===== src/rtl/interval_pkg.sv =====
// Shared types and constants for the interval sequencer: FSM state encoding,
// default slot count / duration width, and the end-of-program marker.
package interval_pkg;

    typedef enum logic [2:0] {
        IDLE   = 3'd0,
        LOAD   = 3'd1,
        RUN    = 3'd2,
        PAUSE  = 3'd3,
        NEXT   = 3'd4,
        FINISH = 3'd5
    } state_t;

    localparam int DEF_NUM_SLOTS = 4;
    localparam int DEF_TIME_W    = 6;
    localparam int END_MARK      = 0;

endpackage


===== src/rtl/edge_pulse.sv =====
// One-bit rising-edge detector: pulse is high for the cycle in which level is
// high and was low on the previous clock edge.
module edge_pulse (
    input  logic clk,
    input  logic srst,
    input  logic level,
    output logic pulse
);

    logic level_q_reg;

    always_ff @(posedge clk) begin
        if (srst) begin
            level_q_reg <= 1'b0;
        end else begin
            level_q_reg <= level;
        end
    end

    assign pulse = level & ~level_q_reg;

endmodule


===== src/rtl/interval_sequencer.sv =====
// Steps countdown_timer through a programmed list of interval durations.
// Optional build macro INTERVAL_LOOP_EN: repeat the program forever and count laps.
module interval_sequencer
    import interval_pkg::*;
#(
    parameter int NUM_SLOTS = DEF_NUM_SLOTS,
    parameter int TIME_W    = DEF_TIME_W,
    localparam int IDX_W    = $clog2(NUM_SLOTS)
) (
    input  logic              clk,
    input  logic              reset,
    input  logic              start,
    input  logic              pause,
    input  logic              prog_we,
    input  logic [IDX_W-1:0]  prog_addr,
    input  logic [TIME_W-1:0] prog_data,
    input  logic              timer_done,
    output logic              load,
    output logic              run,
    output logic [TIME_W-1:0] sw_time,
    output logic [IDX_W-1:0]  seg_idx,
    output logic              busy,
    output logic              all_done
`ifdef INTERVAL_LOOP_EN
    ,
    output logic [7:0]        loop_count
`endif
);

    localparam logic [IDX_W-1:0] LAST_IDX = IDX_W'(NUM_SLOTS - 1);

    state_t            state_reg, state_next;
    logic [IDX_W-1:0]  seg_idx_reg, seg_idx_next;
    logic [TIME_W-1:0] slot_reg [NUM_SLOTS];
    logic [NUM_SLOTS-1:0] slot_valid;
    logic              start_p, pause_p;
    logic              seg_last;
`ifdef INTERVAL_LOOP_EN
    logic              wrap_next;
    logic [7:0]        loop_count_reg;
`endif

    edge_pulse u_start_edge (.clk(clk), .srst(reset), .level(start), .pulse(start_p));
    edge_pulse u_pause_edge (.clk(clk), .srst(reset), .level(pause), .pulse(pause_p));

    // A slot holding the end marker terminates the program.
    genvar gi;
    generate
        for (gi = 0; gi < NUM_SLOTS; gi++) begin : g_slot_valid
            assign slot_valid[gi] = (slot_reg[gi] != TIME_W'(END_MARK));
        end
    endgenerate

    assign seg_last = (seg_idx_reg == LAST_IDX) || !slot_valid[seg_idx_reg + 1'b1];

    always_ff @(posedge clk) begin
        if (reset) begin
            state_reg   <= IDLE;
            seg_idx_reg <= '0;
            for (int i = 0; i < NUM_SLOTS; i++) begin
                slot_reg[i] <= '0;
            end
`ifdef INTERVAL_LOOP_EN
            loop_count_reg <= 8'd0;
`endif
        end else begin
            state_reg   <= state_next;
            seg_idx_reg <= seg_idx_next;
            if (state_reg == IDLE && prog_we && int'(prog_addr) < NUM_SLOTS) begin
                slot_reg[prog_addr] <= prog_data;
            end
`ifdef INTERVAL_LOOP_EN
            if (wrap_next && loop_count_reg != 8'hFF) begin
                loop_count_reg <= loop_count_reg + 8'd1;
            end
`endif
        end
    end

    always_comb begin
        state_next   = state_reg;
        seg_idx_next = seg_idx_reg;
`ifdef INTERVAL_LOOP_EN
        wrap_next    = 1'b0;
`endif
        case (state_reg)
            IDLE: begin
                if (start_p && slot_valid[0]) begin
                    state_next   = LOAD;
                    seg_idx_next = '0;
                end
            end
            LOAD:  state_next = RUN;
            RUN: begin
                // timer_done takes priority over a simultaneous pause press
                if (timer_done) begin
                    state_next = NEXT;
                end else if (pause_p) begin
                    state_next = PAUSE;
                end
            end
            PAUSE: begin
                if (pause_p) begin
                    state_next = RUN;
                end
            end
            NEXT: begin
                if (!seg_last) begin
                    state_next   = LOAD;
                    seg_idx_next = seg_idx_reg + 1'b1;
                end else begin
`ifdef INTERVAL_LOOP_EN
                    state_next   = LOAD;
                    seg_idx_next = '0;
                    wrap_next    = 1'b1;
`else
                    state_next   = FINISH;
`endif
                end
            end
            FINISH: begin
                if (start_p) begin
                    state_next   = LOAD;
                    seg_idx_next = '0;
                end
            end
            default: state_next = IDLE;
        endcase
    end

    assign load     = (state_reg == LOAD);
    assign run      = (state_reg == RUN);
    assign busy     = (state_reg == LOAD) || (state_reg == RUN) ||
                      (state_reg == PAUSE) || (state_reg == NEXT);
    assign all_done = (state_reg == FINISH);
    assign seg_idx  = seg_idx_reg;
    assign sw_time  = load ? slot_reg[seg_idx_reg] : '0;
`ifdef INTERVAL_LOOP_EN
    assign loop_count = loop_count_reg;
`endif

endmodule


===== config.mk =====
export PLATFORM = ihp-sg13g2
export DESIGN_NAME = interval_sequencer
export DESIGN_NICKNAME = d
export VERILOG_FILES = /design/src/rtl/interval_pkg.sv /design/src/rtl/edge_pulse.sv /design/src/rtl/interval_sequencer.sv
export SDC_FILE = /design/constraint.sdc
export NUM_CORES = 1
export LEC_CHECK = 0
export BUFFER_PORTS_ARGS = -buffer_cell sg13g2_buf_2
export CORE_MARGIN = 20
export CORE_UTILIZATION = 45
export CTS_BUF_LIST = sg13g2_buf_16
export CTS_CLUSTER_DIAMETER = 120
export DETAILED_ROUTE_END_ITERATION = 10
export PLACE_DENSITY = 0.72
export SKIP_LAST_GASP = 1
export SLEW_MARGIN = 20
export SYNTH_ARGS = -nofsm -noshare
export SYNTH_HDL_FRONTEND = slang
export SYNTH_SLANG_ARGS = --single-unit

===== constraint.sdc =====
create_clock -name clk -period 1.7 [get_ports clk]
set_input_delay 0.17 -clock clk [delete_from_list [all_inputs] [get_ports clk]]
set_output_delay 0.17 -clock clk [all_outputs]
set_load 0.02 [all_outputs]

==> results of run 1 <==
path summary, 6_finish.rpt:
kind	startpoint	end	cells after the start
setup / recovery	state_reg[0]	slot_reg[2][2]	6
hold / removal	pause	u_pause_edge.level_q_reg	2
setup reg to reg	state_reg[0]	slot_reg[2][2]	6
hold reg to reg	slot_reg[3][5]	slot_reg[3][5]	2
critical path: stages (launching register included):
cell      delay [ns]
dfrbpq_1        0.21
nor2b_1         0.10
nand3b_1        0.24
nor3_2          0.21
buf_1           0.21
nand2_1         0.09
o21ai_1         0.04
cell usage in the layout (no fill, tap or decap), types with 9 or more instances in the layout:
cell	instances
nand2_1	25
buf_1	9
inv_1	19
buf_2	25
o21ai_1	25
dfrbpq_1	33
nand2b_1	22
nor2b_1	14
buf_16	9
tiehi	33
metrics by stage:
| stage | instance area [um2] | util [%] | setup WS [ns] | hold WS [ns] | instances |
|---|---|---|---|---|---|
| after global placement | 3660 | 54.2 | 0.506 | 0.304 | 245 |
| after CTS | 4100 | 60.8 | 0.475 | 0.166 | 261 |
| after floorplan | 3530 | - | 0.699 | 0.260 | 222 |
| final | 4100 | 60.8 | 0.478 | 0.171 | 261 |
| after detailed placement | 3660 | 54.2 | 0.458 | 0.308 | 245 |
| after global routing | 4100 | 60.8 | 0.316 | 0.168 | 261 |
cells by family after synthesis:
kind of cell / synth area share [%]
other cells: 0.220
buf+inv: 6.89
flops: 49.1
mux: 9.15
compound gates: 10.7
simple gates: 23.5
xor+xnor: 0.441
power by group:
part / internal, W / switching (W) / total (W)
sequential: 0.00109 / 0.0000148 / 0.00110
combinational: 0.0000616 / 0.0000690 / 0.000131
clock: 0.000780 / 0.000287 / 0.00107
total: 0.00193 / 0.000371 / 0.00230
routing by layer:
metal | routed length (um) | global-route usage [%] | up-vias
Metal5 | 0 | 0 | -
Metal1 | - | - | 783
Metal4 | 34 | 0 | 0
Metal2 | 3090 | 13.7 | 588
Metal3 | 2790 | 9.63 | 14
layout make-up:
cell class              instances  area (um2)  area share, %
flip-flops and latches         33        1620           39.4
multi-input cells             133        1440           35.2
clock buffers                   9         408           9.95
repair buffers                 34         292           7.12
tie cells                      33         240           5.84
inverters                      12        65.3           1.59
clock inverters                 7        38.1          0.929
==> results.json, run 1 <==
{
  "drc_errors": 0,
  "clock-sinks": 33,
  "clk_pin_slew_ns": 0.02,
  "finClkSkew_ns": 0.00125,
  "cts_setup_buffers": 0,
  "slew_viol_final": 0,
  "arrival_ns": 1.25,
  "hpwl_um": 4580,
  "yosysTopAreaCellShare_pct": 49.1,
  "netlist-cell-type-count": 26,
  "taps": 0,
  "finalCriticalPeriod_ns": 1.22,
  "cts_buffer_depth": 2,
  "syn_inst": 190,
  "largest_reg_flops": 24,
  "ys_warn_count": 1,
  "synth_commonest_cells": "dfrbpq_1 (33), nand2_1 (25), o21ai_1 (25)",
  "rrSetupSlack_ns": 0.48,
  "leakage_nw": 186,
  "post_cts_resized": 0,
  "synth.most_common_cell": "dfrbpq_1",
  "die_x_um": 126,
  "cts.hold.buffers_added": 0,
  "die_area_um2": 15800,
  "core-area_um2": 6740,
  "fillers": 369,
  "crit_type": "reg -> reg",
  "cts_buffers": 9,
  "avgSynthCellArea_um2": 17.3,
  "hold_viol_final": 0,
  "grt_max_degree": 9,
  "drt_pass1_iterations": 4,
  "tritoncts": "built",
  "port-buffer-count": 25,
  "htree_levels": 3,
  "clk_latency_ns": 0.16,
  "end_kind": "register",
  "rsz0062_at_grt": "no",
  "fin_crit_sh_pct": 71.9,
  "pwr_density_cell_nw_per_um2": 561,
  "ios": 26,
  "syn_area_um2": 3290,
  "ant_nets": 0,
  "crit_fanout": 8,
  "worst_pin_slew_ns": 0.280,
  "power_w": 0.00230,
  "dr_total_vias": 1385,
  "fp-row-count": 21,
  "track_usage_pct": 5.71,
  "cp.required_ns": 1.73,
  "fin_setup_tns_ns": 0,
  "hp-class": "in -> reg",
  "drv_fanout": 0,
  "ys.flop_type": "dfrbpq_1",
  "vias_per_cell": 5.31,
  "drive_above_1_share_pct": 14.9,
  "maxCapViolations": 0,
  "synth-seq-cells": 33,
  "wl_per_cell_um": 22.7,
  "synthTopCellsByArea": "dfrbpq_1 (49%), mux4_1 (6.9%), o21ai_1 (6.9%)",
  "vdd_ir_drop_max_v": 0.00313,
  "synthToLayoutAreaGrowth_pct": 24.6,
  "antenna_found_initial": 0,
  "fin_nets": 270,
  "dieHeight_um": 126,
  "start_kind": "register",
  "initial_core_util_pct": 48.8,
  "first_global_vias": 1509,
  "setup_viol": 0,
  "drt-total-wl_um": 5920,
  "fmax_mhz": 818,
  "synth_top_area_cell": "dfrbpq_1",
  "status": "finished clean",
  "n_antenna_cell": 0,
  "grt_overflow": 0,
  "dr.first_iter.drc_count": 49,
  "relSlewSlack_pct": 88.8,
  "seq_area_frac_synth_pct": 49.1,
  "cts-root-buf": "buf_16",
  "gp_congestion": 0.494,
  "grt_pass1_wl_um": 9640
}
(Power assumes the default switching activity.)
==> run 2, diff against run 1 <==
--- a/config.mk
+++ b/config.mk
@@ -5,13 +5,14 @@
 export SDC_FILE = /design/constraint.sdc
 export NUM_CORES = 1
 export LEC_CHECK = 0
+export ABC_AREA = 1
 export BUFFER_PORTS_ARGS = -buffer_cell sg13g2_buf_2
 export CORE_MARGIN = 20
 export CORE_UTILIZATION = 45
 export CTS_BUF_LIST = sg13g2_buf_16
 export CTS_CLUSTER_DIAMETER = 120
 export DETAILED_ROUTE_END_ITERATION = 10
-export PLACE_DENSITY = 0.72
+export PLACE_DENSITY = 0.75
 export SKIP_LAST_GASP = 1
 export SLEW_MARGIN = 20
 export SYNTH_ARGS = -nofsm -noshare
==> constraint.sdc (replaced) <==
create_clock -name clk -period 1.05 [get_ports clk]
set_input_delay 0.105 -clock clk [delete_from_list [all_inputs] [get_ports clk]]
set_output_delay 0.105 -clock clk [all_outputs]
set_load 0.02 [all_outputs]
==> results.json, run 2 <==
{
  "status": "finished, violations left",
  "violations": "negative setup slack",
  "drive_above_1_share_pct": 23.4,
  "drc_errors": 0,
  "taps": 0,
  "first_global_vias": 1690,
  "final_cell_area_um2": 4450,
  "die_area_um2": 15600,
  "core-area_um2": 6710,
  "cts-root-buf": "buf_16",
  "synth_commonest_cells": "nand2_1 (41), o21ai_1 (34), dfrbpq_1 (33)",
  "gp_congestion": 0.487,
  "finalWorstSetupSlack_ns": -0.0336,
  "arrival_ns": 1.11,
  "port-buffer-count": 25,
  "track_usage_pct": 6.03,
  "pwr_density_cell_nw_per_um2": 1050,
  "cts.hold.buffers_added": 0,
  "netlist-cell-type-count": 22,
  "worst_pin_slew_ns": 0.226,
  "rsz0062_at_grt": "yes",
  "start_kind": "register",
  "comb_power_share_pct": 20.0,
  "vias_per_cell": 5.16,
  "fin_crit_sh_pct": 103,
  "tritoncts": "built",
  "clock-sinks": 33,
  "hold_viol_final": 0,
  "relSlewSlack_pct": 91.0,
  "cts_buffers": 9,
  "synthTopCellsByArea": "dfrbpq_1 (50%), o21ai_1 (9.5%), nand2_1 (9.2%)",
  "synthToLayoutAreaGrowth_pct": 37.6,
  "n_antenna_cell": 0,
  "seq_area_frac_synth_pct": 50.0,
  "placed_area_um2": 3800,
  "power_w": 0.00467,
  "fin_nets": 338,
  "leakage_nw": 170,
  "end_kind": "register",
  "hold_depth": 2,
  "finish.utilization_pct": 66.3,
  "syn_inst": 232,
  "dieHeight_um": 125,
  "finalCriticalPeriod_ns": 1.08,
  "largest_reg_flops": 24,
  "synth_top_area_cell": "dfrbpq_1",
  "clk_latency_ns": 0.16,
  "cp.required_ns": 1.07,
  "drt-total-wl_um": 6810,
  "hp-class": "in -> reg",
  "htree_levels": 3,
  "dr.first_iter.drc_count": 87,
  "avgSynthCellArea_um2": 13.9,
  "dr_total_vias": 1699,
  "ys_warn_count": 1,
  "ios": 26,
  "fp-row-count": 21,
  "antenna_found_initial": 0,
  "seqPwrFrac_pct": 42.9,
  "ant_nets": 0,
  "synth.most_common_cell": "nand2_1",
  "grt_overflow": 0,
  "switching_share_pct": 24.1,
  "r2r_cells": 9,
  "synth-seq-cells": 33,
  "drt_pass1_iterations": 4,
  "grt_pass1_wl_um": 10200,
  "fmax_mhz": 923,
  "grt_max_degree": 9,
  "internal_power_w": 0.00354,
  "drv_fanout": 0,
  "initial_core_util_pct": 48.2,
  "maxCapViolations": 0,
  "setup_viol": 7,
  "die_x_um": 125,
  "cts_buffer_depth": 2,
  "yosysTopAreaCellShare_pct": 50.0,
  "ys.flop_type": "dfrbpq_1",
  "wl_per_cell_um": 20.7,
  "syn_area_um2": 3230,
  "final_cell_mix": "inv_1 (34), o21ai_1 (34), tiehi (33)",
  "finClkSkew_ns": 0.00281,
  "hpwl_um": 5190,
  "crit_type": "reg -> reg",
  "clk_pin_slew_ns": 0.02,
  "crit_fanout": 6,
  "vdd_ir_drop_max_v": 0.00828,
  "p_switching_w": 0.00112,
  "slew_viol_final": 0,
  "pwr-share-clk_pct": 37.0
}
==> run 2: cell types whose count changed after synthesis, sizes merged, moves of 11 or more <==
cell    before  now
nor2         6   31
inv         12   34
nand2       25   43
nand2b      22    8
nand3        1   13
a21oi        7   18
nor2b       14    3
==> run 2: final timing paths <==
path,endpoint,startpoint,slack (ns)
min,u_start_edge.level_q_reg,start,0.11
max,slot_reg[1][4],state_reg[0],-0.03
min reg2reg,slot_reg[1][2],slot_reg[1][2],0.30
max reg2reg,slot_reg[1][4],state_reg[0],-0.03
==> run 2: power groups by stage <==
stage	sequential, W	clock (W)	combinational (W)
after global placement	0.00200	0	0.000787
final	0.00200	0.00173	0.000935
after floorplan	0.00200	0	0.000496
after detailed placement	0.00200	0	0.000795
after global routing	0.00201	0.00179	0.00104
after CTS	0.00200	0.00174	0.000818
==> run 2: worst max-delay path, cell delays in order (launching register included) <==
cell      delay [ns]
dfrbpq_2        0.18
inv_2           0.03
nand3_1         0.11
inv_2           0.05
nand3_1         0.13
buf_1           0.11
inv_2           0.03
nand3_1         0.08
buf_2           0.13
o21ai_1         0.10
==> run 2: layer usage <==
metal   routed length, um  global-route usage [%]  share of wire (%)  up-vias
Metal3               2980                    9.56                 44       25
Metal5                  0                       0                  0        -
Metal1                  -                       -                  -      926
Metal4                149                       0                2.2        0
Metal2               3670                    15.3                 54      748
==> run 2: what timing repair did <==
| action | 4_1_cts | 5_1_grt |
|---|---|---|
| setup buffers | 2 | 6 |
| pin swaps | 6 | 5 |
| gates cloned | 0 | 0 |
| setup endpoints to repair | 24 | 36 |
| resized for setup | 6 | 30 |
| endpoints found under the hold margin | 0 | 0 |
==> run 2: area by class of cell <==
cell class	instances	area, um2
sequential	33	1630
timing repair buffer	53	490
inverter	34	205
tie	33	240
fill	341	2260
clock buffer	9	408
clock inverter	7	38.1
multi-input combinational	160	1440
==> run 2: through the flow <==
stage / setup TNS (ns) / hold slack [ns] / setup slack [ns] / cells
finish: -0.160 / 0.110 / -0.0336 / 329
global route: -1.81 / 0.101 / -0.113 / 329
CTS: -0.114 / 0.0998 / -0.0257 / 323
detailed placement: -0.319 / 0.271 / -0.0354 / 305
global placement: -0.00419 / 0.270 / -0.00369 / 305
floorplan: 0 / 0.195 / 0.00247 / 264
==> run 2: kinds of logic after synthesis <==
group / synth area share (%)
simple gates: 24.7
flops: 50.0
compound gates: 17.6
buf+inv: 7.47
other cells: 0.225
==> run 3, diff against run 2 <==
--- a/config.mk
+++ b/config.mk
@@ -8,12 +8,11 @@
 export ABC_AREA = 1
 export BUFFER_PORTS_ARGS = -buffer_cell sg13g2_buf_2
 export CORE_MARGIN = 20
-export CORE_UTILIZATION = 45
+export CORE_UTILIZATION = 47
 export CTS_BUF_LIST = sg13g2_buf_16
 export CTS_CLUSTER_DIAMETER = 120
 export DETAILED_ROUTE_END_ITERATION = 10
-export PLACE_DENSITY = 0.75
-export SKIP_LAST_GASP = 1
+export PLACE_DENSITY = 0.77
 export SLEW_MARGIN = 20
 export SYNTH_ARGS = -nofsm -noshare
 export SYNTH_HDL_FRONTEND = slang
==> results.json, run 3 (same netlist as run 2, synthesis figures left out) <==
{
  "fin_hold_ws_ns": 0.109,
  "maxCapViolations": 0,
  "clk_latency_ns": 0.16,
  "power_w": 0.00463,
  "fmax_mhz": 885,
  "critPathSlowestCell": "dfrbpq_2",
  "taps": 0,
  "pwr_density_cell_nw_per_um2": 1070,
  "hold_viol_final": 0,
  "path_cells": "inv_4, nand3_1, inv_2, nand3_1, buf_1, inv_2, nand3_1, and2_2, nand2_2, o21ai_1",
  "hpwl_um": 5310,
  "ios": 26,
  "cts_buffer_depth": 2,
  "r2r_cells": 10,
  "arrival_ns": 1.16,
  "drt-total-wl_um": 6880,
  "cts-root-buf": "buf_16",
  "final_common_cell": "nand2_1",
  "dr.first_iter.drc_count": 137,
  "clk_pin_slew_ns": 0.02,
  "fin_nets": 333,
  "grt_pass1_wl_um": 11200,
  "fp-row-count": 21,
  "hp-class": "in -> reg",
  "critPathMaxStageDelay_ns": 0.19,
  "drv_fanout": 0,
  "largest_reg_flops": 24,
  "start_kind": "register",
  "pre_cts_slack_ns": -0.0452,
  "synthToLayoutAreaGrowth_pct": 33.8,
  "drt_pass1_iterations": 4,
  "violations": "negative setup slack",
  "die_x_um": 123,
  "tritoncts": "built",
  "status": "finished, violations left",
  "vias_per_cell": 5.27,
  "rrSetupSlack_ns": -0.08,
  "holdCritStartpoint": "start",
  "grt_max_degree": 9,
  "wl_per_cell_um": 21.2,
  "drc_errors": 0,
  "hold_end": "u_start_edge.level_q_reg",
  "cp.required_ns": 1.08,
  "dieHeight_um": 123,
  "dr_total_vias": 1709,
  "critPathTopFamily": "simple AND/OR/NAND/NOR gates",
  "cts_buffers": 9,
  "worst_pin_slew_ns": 0.160,
  "finalWorstSetupSlack_ns": -0.0794,
  "core-area_um2": 6550,
  "first_global_vias": 1741,
  "n_antenna_cell": 0,
  "rr_startpoint": "state_reg[1]",
  "clock-sinks": 33,
  "path_buf_inv": 4,
  "finalCriticalPeriod_ns": 1.13,
  "crit_type": "reg -> reg",
  "setup_viol": 25,
  "critPathMostFrequentCell": "nand3_1",
  "grt_overflow": 0,
  "crit_fanout": 6,
  "initial_core_util_pct": 49.3,
  "drive_above_1_share_pct": 20.1,
  "ant_nets": 0,
  "fin_setup_tns_ns": -0.745,
  "relSlewSlack_pct": 93.6,
  "end_kind": "register",
  "htree_levels": 3,
  "finClkSkew_ns": 0.00204,
  "die_area_um2": 15100,
  "path_depth": 10,
  "rr_endpoint": "slot_reg[1][0]",
  "vdd_ir_drop_max_v": 0.0139,
  "track_usage_pct": 6.61,
  "final_cell_mix": "nand2_1 (36), inv_1 (34), o21ai_1 (34)",
  "leakage_nw": 162,
  "gp_congestion": 0.513,
  "port-buffer-count": 25,
  "fin_crit_sh_pct": 108,
  "rsz0062_at_grt": "yes",
  "hold_depth": 2,
  "slew_viol_final": 0,
  "antenna_found_initial": 0
}
-- run 3: area by class of cell --
type | instances | area [um2]
fill | 365 | 2230
sequential | 33 | 1630
multi-input combinational | 160 | 1410
clock buffer | 9 | 408
timing repair buffer | 48 | 405
tie | 33 | 240
inverter | 34 | 201
clock inverter | 7 | 38.1
-- run 3: power breakdown --
part	switching (W)	internal, W
clock	0.000461	0.00126
sequential	0.0000855	0.00192
combinational	0.000572	0.000328
total	0.00112	0.00351
-- run 3: stage by stage --
step	instances	util, %	cell area (um2)
5_1_grt	324	66.0	4320
4_1_cts	326	65.8	4310
3_5_place_dp	302	57.6	3770
6_report	324	66.0	4320
3_3_place_gp	302	57.6	3770
2_1_floorplan	264	-	3470
-- run 3: repair_timing --
action,4_1_cts,5_1_grt
resized for setup,13,7
hold buffers,0,0
setup endpoints to repair,31,37
gates cloned,0,0
pin swaps,6,14
hold endpoints to repair,0,0
setup buffers,8,4
-- run 3: routing by layer --
metal   wire length [um]  GRT usage [%]
Metal5                 0              0
Metal4               207              0
Metal3              2820           9.53
Metal2              3850           18.0
-- run 3: how the worst max path moves through the flow --
stage	slack (ns)	to	start
global route	-0.17	slot_reg[1][0]	state_reg[1]
floorplan	0.002	slot_reg[1][0]	state_reg[2]
detailed placement	-0.05	slot_reg[2][0]	state_reg[1]
global placement	-0.04	slot_reg[0][2]	state_reg[1]
CTS	-0.05	slot_reg[1][3]	state_reg[0]
finish	-0.08	slot_reg[1][0]	state_reg[1]
